==> config.mk <==
export PLATFORM = ihp-sg13g2
export DESIGN_NAME = alu_arbiter
export DESIGN_NICKNAME = d
export VERILOG_FILES = /design/src/rtl/alu_arbiter_pkg.sv /design/src/rtl/alu_arbiter_rr_arb2.sv /design/src/rtl/alu_arbiter.sv
export SDC_FILE = /design/constraint.sdc
export NUM_CORES = 1
export LEC_CHECK = 0
export BUFFER_PORTS_ARGS = -buffer_cell sg13g2_buf_4
export CAP_MARGIN = 40
export CORE_MARGIN = 35
export CORE_UTILIZATION = 46
export CTS_CLUSTER_SIZE = 4
export DETAILED_ROUTE_END_ITERATION = 12
export PLACE_DENSITY_LB_ADDON = 0.15
export RECOVER_POWER = 100
export SYNTH_ARGS = -nofsm -noshare
export SYNTH_HDL_FRONTEND = slang
export SYNTH_SLANG_ARGS = --single-unit
==> constraint.sdc <==
create_clock -name clk -period 1.1 [get_ports clk]
set_input_delay 0.275 -clock clk [delete_from_list [all_inputs] [get_ports clk]]
set_output_delay 0.275 -clock clk [all_outputs]
set_load 0.01 [all_outputs]
==> src/rtl/alu_arbiter_pkg.sv <==
`default_nettype none
// +----------------------------------------------------------------------+
// | alu_arbiter_pkg                                                      |
// | Shared state encoding, width defaults and ALU control codes.         |
// | Rev 1.0                                                              |
// +----------------------------------------------------------------------+
package alu_arbiter_pkg;

  localparam int c_data_w = 32;
  localparam int c_aluc_w = 4;

  typedef logic [1:0] state_t;

  localparam state_t c_st_idle = 2'd0;
  localparam state_t c_st_exec = 2'd1;
  localparam state_t c_st_resp = 2'd2;

  localparam logic [3:0] c_aluc_add  = 4'd0;
  localparam logic [3:0] c_aluc_and  = 4'd1;
  localparam logic [3:0] c_aluc_or   = 4'd2;
  localparam logic [3:0] c_aluc_xor  = 4'd3;
  localparam logic [3:0] c_aluc_sll  = 4'd4;
  localparam logic [3:0] c_aluc_srl  = 4'd5;
  localparam logic [3:0] c_aluc_sra  = 4'd6;
  localparam logic [3:0] c_aluc_addi = 4'd7;
  localparam logic [3:0] c_aluc_beq  = 4'd13;
  localparam logic [3:0] c_aluc_bne  = 4'd14;

endpackage
`default_nettype wire

==> src/rtl/alu_arbiter_rr_arb2.sv <==
`default_nettype none
// +----------------------------------------------------------------------+
// | rr_arb2                                                              |
// | Two-way round-robin arbiter producing a one-hot grant.               |
// | Rev 1.0                                                              |
// +----------------------------------------------------------------------+
module rr_arb2 (
  input  logic [1:0] valid,
  input  logic       rr_last,
  input  logic       en,
  output logic [1:0] grant
);

  always_comb begin
    grant = 2'b00;
    if (en) begin
      unique case (valid)
        2'b01:   grant = 2'b01;
        2'b10:   grant = 2'b10;
        // On a tie the requester that did not win last time goes next.
        2'b11:   grant = rr_last ? 2'b01 : 2'b10;
        default: grant = 2'b00;
      endcase
    end
  end

endmodule
`default_nettype wire

==> src/rtl/alu_arbiter.sv <==
`default_nettype none
// +----------------------------------------------------------------------+
// | alu_arbiter                                                          |
// | Round-robin sharing of one combinational ALU between two requesters. |
// | Optional grant counters when ALU_ARB_STATS_EN is defined.            |
// | Rev 1.0                                                              |
// +----------------------------------------------------------------------+
module alu_arbiter
  import alu_arbiter_pkg::*;
#(
  parameter int DATA_W = c_data_w,
  parameter int ALUC_W = c_aluc_w
) (
  input  logic              clk,
  input  logic              resetn,
  input  logic              req0_valid,
  output logic              req0_ready,
  input  logic [DATA_W-1:0] req0_a,
  input  logic [DATA_W-1:0] req0_b,
  input  logic [ALUC_W-1:0] req0_aluc,
  input  logic              req1_valid,
  output logic              req1_ready,
  input  logic [DATA_W-1:0] req1_a,
  input  logic [DATA_W-1:0] req1_b,
  input  logic [ALUC_W-1:0] req1_aluc,
  output logic [DATA_W-1:0] alu_a,
  output logic [DATA_W-1:0] alu_b,
  output logic [ALUC_W-1:0] alu_aluc,
  input  logic [DATA_W-1:0] alu_r,
  input  logic              alu_z,
  output logic              rsp_valid,
  input  logic              rsp_ready,
  output logic              rsp_id,
  output logic [DATA_W-1:0] rsp_r,
  output logic              rsp_z
`ifdef ALU_ARB_STATS_EN
  ,
  output logic [15:0]       grant_cnt0,
  output logic [15:0]       grant_cnt1
`endif
);

  state_t            r_state;
  logic [DATA_W-1:0] r_a;
  logic [DATA_W-1:0] r_b;
  logic [ALUC_W-1:0] r_aluc;
  logic              r_id;
  logic              r_rr_last;
  logic              r_rsp_valid;
  logic              r_rsp_id;
  logic [DATA_W-1:0] r_rsp_r;
  logic              r_rsp_z;

  logic              w_en;
  logic [1:0]        w_grant;
  logic              w_accept;
  logic              w_gid;

  // A held response frees the ALU on the same edge the consumer takes it.
  assign w_en = (r_state == c_st_idle) || ((r_state == c_st_resp) && rsp_ready);

  rr_arb2 u_rr_arb2 (
    .valid   ({req1_valid, req0_valid}),
    .rr_last (r_rr_last),
    .en      (w_en),
    .grant   (w_grant)
  );

  assign w_accept   = |w_grant;
  assign w_gid      = w_grant[1];
  assign req0_ready = w_grant[0];
  assign req1_ready = w_grant[1];

  always_ff @(posedge clk or negedge resetn) begin
    if (!resetn) begin
      r_state     <= c_st_idle;
      r_a         <= '0;
      r_b         <= '0;
      r_aluc      <= '0;
      r_id        <= 1'b0;
      r_rr_last   <= 1'b1;
      r_rsp_valid <= 1'b0;
      r_rsp_id    <= 1'b0;
      r_rsp_r     <= '0;
      r_rsp_z     <= 1'b0;
    end else begin
      if (w_accept) begin
        r_a       <= w_gid ? req1_a    : req0_a;
        r_b       <= w_gid ? req1_b    : req0_b;
        r_aluc    <= w_gid ? req1_aluc : req0_aluc;
        r_id      <= w_gid;
        r_rr_last <= w_gid;
      end
      case (r_state)
        c_st_idle: begin
          if (w_accept) r_state <= c_st_exec;
        end
        c_st_exec: begin
          r_rsp_r     <= alu_r;
          r_rsp_z     <= alu_z;
          r_rsp_id    <= r_id;
          r_rsp_valid <= 1'b1;
          r_state     <= c_st_resp;
        end
        c_st_resp: begin
          if (rsp_ready) begin
            r_rsp_valid <= 1'b0;
            r_state     <= w_accept ? c_st_exec : c_st_idle;
          end
        end
        default: begin
          r_rsp_valid <= 1'b0;
          r_state     <= c_st_idle;
        end
      endcase
    end
  end

  assign alu_a     = r_a;
  assign alu_b     = r_b;
  assign alu_aluc  = r_aluc;
  assign rsp_valid = r_rsp_valid;
  assign rsp_id    = r_rsp_id;
  assign rsp_r     = r_rsp_r;
  assign rsp_z     = r_rsp_z;

`ifdef ALU_ARB_STATS_EN
  logic [15:0] r_cnt0;
  logic [15:0] r_cnt1;

  always_ff @(posedge clk or negedge resetn) begin
    if (!resetn) begin
      r_cnt0 <= 16'd0;
      r_cnt1 <= 16'd0;
    end else begin
      if (w_accept && !w_gid) r_cnt0 <= r_cnt0 + 16'd1;
      if (w_accept &&  w_gid) r_cnt1 <= r_cnt1 + 16'd1;
    end
  end

  assign grant_cnt0 = r_cnt0;
  assign grant_cnt1 = r_cnt1;
`endif

endmodule
`default_nettype wire

== Word level (Yosys, flattened, before mapping) ==
Cells that the tools add are included.

* Reductions and logical operators: 6
* Bitwise gates (word level): 1
* Multiplexer cells: 12
* Equality and inequality tests: 7

{| class="wikitable"
|+ Operators with widths
! operator !! count
|-
| two-way mux 32 bit || 2
|-
| case mux 2 bit (3 select lines) || 2
|-
| two-way mux 2 bit || 4
|-
| equality test 2 bit (second input constant) || 3
|-
| equality test 2 x 1 -> 1 bit (second input constant) || 2
|-
| two-way mux 4 bit || 1
|-
| != test 2 bit (second input constant) || 2
|-
| AND reduction 2 bit || 2
|-
| case mux 1 bit (3 select lines) || 1
|-
| zero test 2 bit || 1
|-
| two-way mux 1 bit || 2
|-
| OR reduction 2 bit || 1
|-
| logical AND 1 bit || 1
|-
| logical OR 1 bit || 1
|-
| inverter 1 bit || 1
|}

* Input bits: 174
* Register bits after elaboration: 107
* Output and inout port bits: 105
* Logic and storage cells: 36

== Longest topological paths before layout ==
Gate-level depths: netlist (run 1).

* Depth after elaboration: 8
* Mapped depth: 7

== By module ==
A second synthesis (run 1) with hierarchy kept.

* Cells, all modules: 316
* Area total of the unflattened synthesis: 9153.6 um^2

{| class="wikitable"
|+ By module, submodules not included
! module !! times used !! cells each !! seq. area each (um^2) !! area each (um^2)
|-
| alu_arbiter || 1 || 311 || 5241.8 || 9097.4
|-
| rr_arb2 || 1 || 5 || 0.0 || 56.2
|}

== Worst setup path before layout (run 1) ==
Ideal clock, no wire load.

* Path kind: input port to flip-flop
* From: in req0_valid
* To: reg r_a[0] (netlist: alu_a[0])
* Buffers on the path: 3
* Data required time: 974 ps
* Setup slack: 106 ps
* Data arrival time: 867 ps
* Cell stages on the path: 7
* Cells stage by stage: nor2b_1 -> nor4_2 -> buf_2 -> or2_1 -> buf_8 -> buf_8 -> o21ai_1

* Word-level cells in the longest chain between the ends: 4
* Elaborated cells on any way between the ends: 7
* Classes of those cells: eq/ne (3); mux (3); reduce/logical (1)

{| class="wikitable"
|+ Ends and longest elaborated chain
! element !! line !! text
|-
| from (decl) || alu_arbiter.sv:16 || <nowiki>input logic req0_valid,</nowiki>
|-
| equality test 2 bit or equality test 2 x 1 -> 1 bit (tied branches) || alu_arbiter_rr_arb2.sv:17 || <nowiki>unique case (valid)</nowiki>
|-
| case mux 2 bit (3 select lines) * || alu_arbiter_rr_arb2.sv:17 ||
|-
| two-way mux 2 bit * || alu_arbiter_rr_arb2.sv:16 || <nowiki>if (en) begin</nowiki>
|-
| two-way mux 32 bit or OR reduction 2 bit (tied branches) || alu_arbiter.sv:88, alu_arbiter.sv:69 ||
|-
| to (signal assigned) || alu_arbiter.sv:88 || <nowiki>r_a <= w_gid ? req1_a : req0_a;</nowiki>
|-
| to (decl) || alu_arbiter.sv:44 || <nowiki>logic [DATA_W-1:0] r_a;</nowiki>
|}

Every way passes the cells marked *; elsewhere a longest branch is shown, timed or not.
A chain may end at the register's enable or synchronous reset.

== Final worst setup path (run 1) ==
* From: reg r_rr_last
* To: out req0_ready

* Word-level cells in the longest chain between the ends: 3

{| class="wikitable"
|+ Ends and longest elaborated chain
! element !! line !! text
|-
| from (decl) || alu_arbiter.sv:48 || <nowiki>logic r_rr_last;</nowiki>
|-
| from (signal assigned) || alu_arbiter.sv:92 || <nowiki>r_rr_last <= w_gid;</nowiki>
|-
| two-way mux 2 bit || alu_arbiter_rr_arb2.sv:21 || <nowiki>2'b11: grant = rr_last ? 2'b01 : 2'b10;</nowiki>
|-
| case mux 2 bit (3 select lines) || alu_arbiter_rr_arb2.sv:17 ||
|-
| two-way mux 2 bit || alu_arbiter_rr_arb2.sv:16 ||
|-
| to (decl) || alu_arbiter.sv:17 || <nowiki>output logic req0_ready,</nowiki>
|}

No other way between the ends.

==> flow_metrics.py, run 1 <==
metrics = {
    "outcome": {
        "status": "finished with violations",
        "violations": "max-fanout violations, negative setup slack",
    },
    "pwr": {
        "seq_power_share": 0.482,
        "power.switching_uw": 4620,
        "irDropWorstVdd_mv": 27.6,
        "pwr-share-comb": 0.405,
        "p_per_area_mw_per_mm2": 1310,
        "swShare": 0.256,
        "finalPower_uw": 18100,
        "leakagePower_uw": 0.375,
        "p_int_uw": 13400,
        "pwr-share-clk": 0.113,
    },
    "critical_path": {
        "worst_setup_path_end_kind": "output pin",
        "slowest_delay_ns": 0.19,
        "reg2reg_from": "r_rr_last$_DFFE_PN1P_",
        "critPathLaunch": "r_rr_last$_DFFE_PN1P_",
        "required_ns": 0.82,
        "crit_type": "flop to output pin",
        "cp.arrival_ns": 1.00,
        "path_cells": "and2_1, nor4_2, buf_2, buf_8, buf_8",
        "crit_top_cell": "buf_8",
        "path_max_fanout": 3,
        "cp_slowest_cell": "dfrbpq_2",
        "critPathLaunchType": "flop",
    },
    "timing": {
        "rsz0062_at_grt": "yes",
        "hold_violations": 0,
        "tightest_slew_ns": 0.230,
        "skew_ns": 0.00376,
        "fin_ws_ns": -0.174,
        "final.min_clock_period_ns": 1.27,
        "slew-limit-headroom": 0.908,
        "drv_fanout": 1,
        "setup_viol": 50,
        "fmax_mhz": 785,
        "maxSlewViolCount": 0,
        "timing.final.crit_share": 1.16,
    },
    "clock_tree": {
        "cts_max_path_buffers": 2,
        "path_clk_slew_ns": 0.04,
        "htree_levels": 4,
        "cts.sinks": 107,
        "postCtsHoldBufs": 0,
        "clk_latency_ns": 0.33,
        "clockRootBuffer": "buf_4",
        "cts_buffers": 17,
        "cts_tree": "built",
    },
    "flow_run": {
        "drv_cap": 0,
    },
    "global_routing": {
        "antenna_found_initial": 0,
        "grt_usage": 0.0882,
        "grt_pass1_vias": 4628,
        "grtUsagemetal2": 0.218,
        "grt_max_degree": 17,
        "grt_pass1_wl_um": 39400,
        "grtUsagemetal3": 0.142,
        "metal4_usage": 0,
        "globalRouteOverflowTotal": 0,
        "busiest_layer": "Metal2",
    },
    "floorplanning": {
        "num_rows": 34,
        "core_sq_mm": 0.0172,
        "tap_cells": 0,
        "initial_core_util": 0.481,
        "die_y_um": 204,
        "num_io_pins": 279,
        "dieArea_sq_mm": 0.0417,
        "die_x_um": 204,
    },
    "final_layout": {
        "final_cell_mix": "buf_4, dfrbpq_1, inv_1",
        "diodes": 0,
        "final_util": 0.803,
        "final_common_cell": "buf_4",
        "area_delta_synth_final_pct": 67.1,
        "nFillCells": 629,
        "drive_gt1_frac": 0.457,
        "nets": 939,
    },
    "drt": {
        "drtPass1Iterations": 4,
        "dr.first_iter.drc_count": 280,
        "vias_per_cell": 5.64,
        "detail-route-antenna-nets": 0,
        "vias": 4333,
        "drt-total-wl_um": 28900,
        "route.detailed.drc": 0,
        "wire_per_inst_um": 37.7,
    },
    "synth": {
        "syn-cell-area_sq_mm": 0.00827,
        "synthCells": 412,
        "syn_nets": 586,
        "ys.flop_type": "dfrbpq_1",
        "synth_warnings": 1,
        "ys_ff_latch": 107,
        "yosysSeqAreaShare": 0.634,
        "avgSynthCellArea_sq_um": 20.1,
        "ys_types": 17,
    },
    "worst_hold_path": {
        "hold_class": "primary input to flop",
        "holdCritStartpoint": "req1_a[16]",
    },
    "placement": {
        "port_buffers": 278,
        "hpwl_um": 24800,
        "place.gp.congestion": 0.620,
    },
}
## final timing paths
check	slack (ns)	to	cells after the start
worst max-delay path	-0.17	req0_ready	5
worst min-delay path	0.11	alu_a[16]$_DFFE_PN0P_	3
worst max register to register	-0.07	alu_a[12]$_DFFE_PN0P_	11
worst min register to register	0.30	alu_a[23]$_DFFE_PN0P_	2
max in group asynchronous	0.18	alu_b[16]$_DFFE_PN0P_	4
min in group asynchronous	0.25	rsp_r[23]$_DFFE_PN0P_	1
## through the flow
step                std cells  worst slack, ns  hold slack (ns)  setup TNS, ns  area, sq um
floorplan                 412            0.106            0.275              0         8270
global placement          737          -0.0648            0.289          -2.51        13000
detailed placement        738           -0.109            0.291          -3.99        13000
CTS                       765           -0.168           0.0953          -3.81        13500
global route              768           -0.259           0.0937          -6.64        13800
finish                    768           -0.174            0.112          -1.54        13800
## cell usage after synthesis, types with 3 or more instances
| library cell | number | area (sq um) |
|---|---|---|
| dfrbpq_1 | 107 | 5240 |
| inv_1 | 71 | 386 |
| a22oi_1 | 68 | 738 |
| o21ai_1 | 51 | 463 |
| mux2_1 | 34 | 617 |
| nand2b_1 | 21 | 191 |
| a21oi_1 | 19 | 172 |
| buf_1 | 13 | 94.3 |
| buf_2 | 11 | 99.8 |
| buf_8 | 6 | 142 |
| nor2_1 | 3 | 21.8 |
## cells by family (layout without fill, tap and decap cells)
family	Yosys count	in the layout	share of synthesized area
AO/OA/AOI/OAI	139	139	0.168
AND/OR/NAND/NOR	31	31	0.0369
flip-flops	107	107	0.634
buffers and inverters	101	457	0.0873
multiplexers	34	34	0.0746
## metal layers
metal / share of wire / wire (um) / vias to the layer above
Metal2: 0.54 / 15600 / 2019
Metal1: - / - / 2215
Metal3: 0.44 / 12800 / 97
Metal5: 0.00017 / 5 / -
Metal4: 0.016 / 476 / 2
## cell type report
cell class | instances | area, sq um | share of cell area
timing repair buffer | 364 | 5460 | 0.395
sequential | 107 | 5250 | 0.379
multi-input combinational | 204 | 2310 | 0.167
clock buffer | 17 | 392 | 0.0283
inverter | 71 | 386 | 0.0279
clock inverter | 5 | 27.2 | 0.00197
## flip-flops by register name, summed over array words and instances, names as in the netlist, 2 cells and up
signal    flops
alu_b        32
alu_aluc      4
rsp_r        32
r_state       2
alu_a        32
## power by group through the flow
stage | Clock, uW | Combinational, uW | Sequential (uW)
after floorplan | 0 | 2350 | 8910
after global placement | 0 | 6600 | 8680
after detailed placement | 0 | 6770 | 8730
after CTS | 2060 | 6920 | 8710
after global routing | 2190 | 7850 | 8840
final | 2040 | 7310 | 8700
## what timing repair did
action,CTS,global route
endpoints found under the setup margin,7,70
setup buffers,8,11
pin swaps,3,19
gates resized for setup,11,36
## worst max-delay path: cells and delay by family, from the launching register on
family / cells / cell delay (ns)
buffers and inverters: 3 / 0.26
flip-flops: 1 / 0.19
AND/OR/NAND/NOR: 2 / 0.21
Power figures use the tool's default switching activity.
==> run 2, diff against run 1 <==
- CORE_MARGIN: 35 -> unset
==> run 2 against run 1 <==
The run still ends with max-fanout violations, negative setup slack unresolved. Worst setup slack improved by 0.017 ns. First-iteration DRC count fell by 49%. Critical path depth fell by 1. Via count fell by 0.85%. Combinational power fell by 11%. Die area fell by 31%. Sequential cell count did not move. Sequential power fell by 2%. Routed wire length fell by 18%. Non-clock buffer count rose by 7. Count of clock-buffer cells in the layout did not move. Total power fell by 5.4%. Critical endpoint unchanged.
==> flow_metrics.py, run 2 (synthesis gave the netlist of run 1 again) <==
metrics = {
    "clock_tree": {
        "clk_latency_ns": 0.33,
        "cts_buffers": 17,
        "cts_tree": "built",
        "postCtsHoldBufs": 0,
        "cts_max_path_buffers": 2,
        "path_clk_slew_ns": 0.04,
        "htree_levels": 4,
        "cts.sinks": 107,
        "clockRootBuffer": "buf_4",
    },
    "critical_path": {
        "critPathLaunchType": "flop",
        "cpLargestDelayFamily": "simple AND/OR/NAND/NOR gates",
        "slowest_delay_ns": 0.19,
        "timing.critical_path.buf_inv": 2,
        "cp_slowest_cell": "dfrbpq_2",
        "required_ns": 0.82,
        "crit_type": "flop to output pin",
        "cp.arrival_ns": 0.98,
        "worst_setup_path_end_kind": "output pin",
        "path_max_fanout": 2,
        "path_cells": "nor2b_2, nor4_2, buf_4, buf_8",
    },
    "floorplanning": {
        "num_io_pins": 279,
        "tap_cells": 0,
        "initial_core_util": 0.469,
        "dieArea_sq_mm": 0.0286,
        "die_x_um": 169,
        "num_rows": 35,
        "core_sq_mm": 0.0177,
        "die_y_um": 169,
    },
    "timing": {
        "tightest_slew_ns": 0.243,
        "setup_viol": 94,
        "timing.final.crit_share": 1.14,
        "fin_ws_ns": -0.157,
        "skew_ns": 0.00451,
        "hold_violations": 0,
        "slew-limit-headroom": 0.903,
        "final.min_clock_period_ns": 1.26,
        "drv_fanout": 1,
        "maxSlewViolCount": 0,
        "fmax_mhz": 795,
        "rsz0062_at_grt": "yes",
    },
    "placement": {
        "hpwl_um": 19600,
        "dp_cells": 739,
        "port_buffers": 278,
        "place.gp.congestion": 0.599,
    },
    "drt": {
        "vias_per_cell": 5.54,
        "drtPass1Iterations": 4,
        "route.detailed.drc": 0,
        "wl_metal2_um": 13300,
        "metal3WireLength_um": 10200,
        "drt-total-wl_um": 23700,
        "detail-route-antenna-nets": 0,
        "route.metal4.wl_um": 243,
        "dr.first_iter.drc_count": 142,
        "vias": 4296,
        "wire_per_inst_um": 30.6,
    },
    "final_layout": {
        "final_util": 0.776,
        "register_area_sq_mm": 0.00525,
        "nets": 946,
        "nFillCells": 680,
        "multiInputGateArea_sq_mm": 0.00236,
        "drive_gt1_frac": 0.337,
        "final_cells": 775,
        "diodes": 0,
        "final_cell_mix": "buf_4, dfrbpq_1, buf_1",
        "area_delta_synth_final_pct": 65.5,
        "final_common_cell": "buf_4",
    },
    "pwr": {
        "p_per_area_mw_per_mm2": 1250,
        "irDropWorstVdd_mv": 21.1,
        "leakagePower_uw": 0.399,
    },
    "outcome": {
        "status": "finished with violations",
        "violations": "max-fanout violations, negative setup slack",
    },
    "global_routing": {
        "globalRouteOverflowTotal": 0,
        "grt_pass1_vias": 4574,
        "antenna_found_initial": 0,
        "grt_usage": 0.107,
        "grt_max_degree": 17,
        "grt_pass1_wl_um": 33800,
    },
    "worst_hold_path": {
        "hold_class": "primary input to flop",
    },
    "flow_run": {
        "drv_cap": 0,
    },
}
==> run 2: worst reg2reg max path: stages, from the launching register on <==
cell      delay, ns
dfrbpq_2       0.19
nor2b_2        0.09
nor4_2         0.14
buf_1          0.12
buf_8          0.08
or2_1          0.08
buf_2          0.13
buf_16         0.10
buf_16         0.07
o21ai_1        0.06
==> run 2: report_power, final <==
group | internal, uW | switching (uW) | total [uW]
combinational | 3710 | 2810 | 6510
sequential | 7960 | 579 | 8540
clock | 1110 | 922 | 2030
total | 12800 | 4310 | 17100
==> run 2: what timing repair did <==
action,in CTS,in global routing
gates resized for setup,18,57
endpoints found under the setup margin,26,75
pin swaps,4,20
gates cloned,0,0
setup buffers,8,10
==> run 2: final timing paths <==
check | start | end | slack, ns | depth (start not counted)
max in group asynchronous | resetn | alu_b[6]$_DFFE_PN0P_ | 0.29 | 3
worst min-delay path | req1_a[15] | alu_a[15]$_DFFE_PN0P_ | 0.11 | 3
min in group asynchronous | resetn | rsp_r[27]$_DFFE_PN0P_ | 0.24 | 1
worst max register to register | r_state[1]$_DFFE_PN0P_ | alu_a[0]$_DFFE_PN0P_ | -0.07 | 9
worst min register to register | alu_aluc[3]$_DFFE_PN0P_ | alu_aluc[3]$_DFFE_PN0P_ | 0.30 | 2
worst max-delay path | r_state[1]$_DFFE_PN0P_ | req0_ready | -0.16 | 4
==> run 2: per-stage QoR <==
stage	hold slack (ns)	total power (uW)	worst slack, ns	TNS, ns	cell area (sq um)
floorplan	0.275	11300	0.106	0	8270
global placement	0.284	15100	-0.101	-4.44	13000
detailed placement	0.291	15300	-0.306	-8.19	13000
CTS	0.0935	17600	-0.153	-1.89	13600
global route	0.0834	17900	-0.230	-11.33	13700
finish	0.113	17100	-0.157	-3.33	13700
==> run 2: metal layers <==
metal	GRT usage	part of all wire	up-vias
Metal1	-	-	2232
Metal2	0.267	0.56	2006
Metal3	0.172	0.43	58
Metal4	0.000798	0.010	0
Metal5	0	0	-
==> run 2: area by class of cell <==
| type | count | area share |
|---|---|---|
| Sequential cell | 107 | 0.383 |
| Multi-Input combinational cell | 204 | 0.172 |
| Clock buffer | 17 | 0.0286 |
| Clock inverter | 5 | 0.00199 |
| Timing Repair Buffer | 371 | 0.386 |
| Inverter | 71 | 0.0282 |
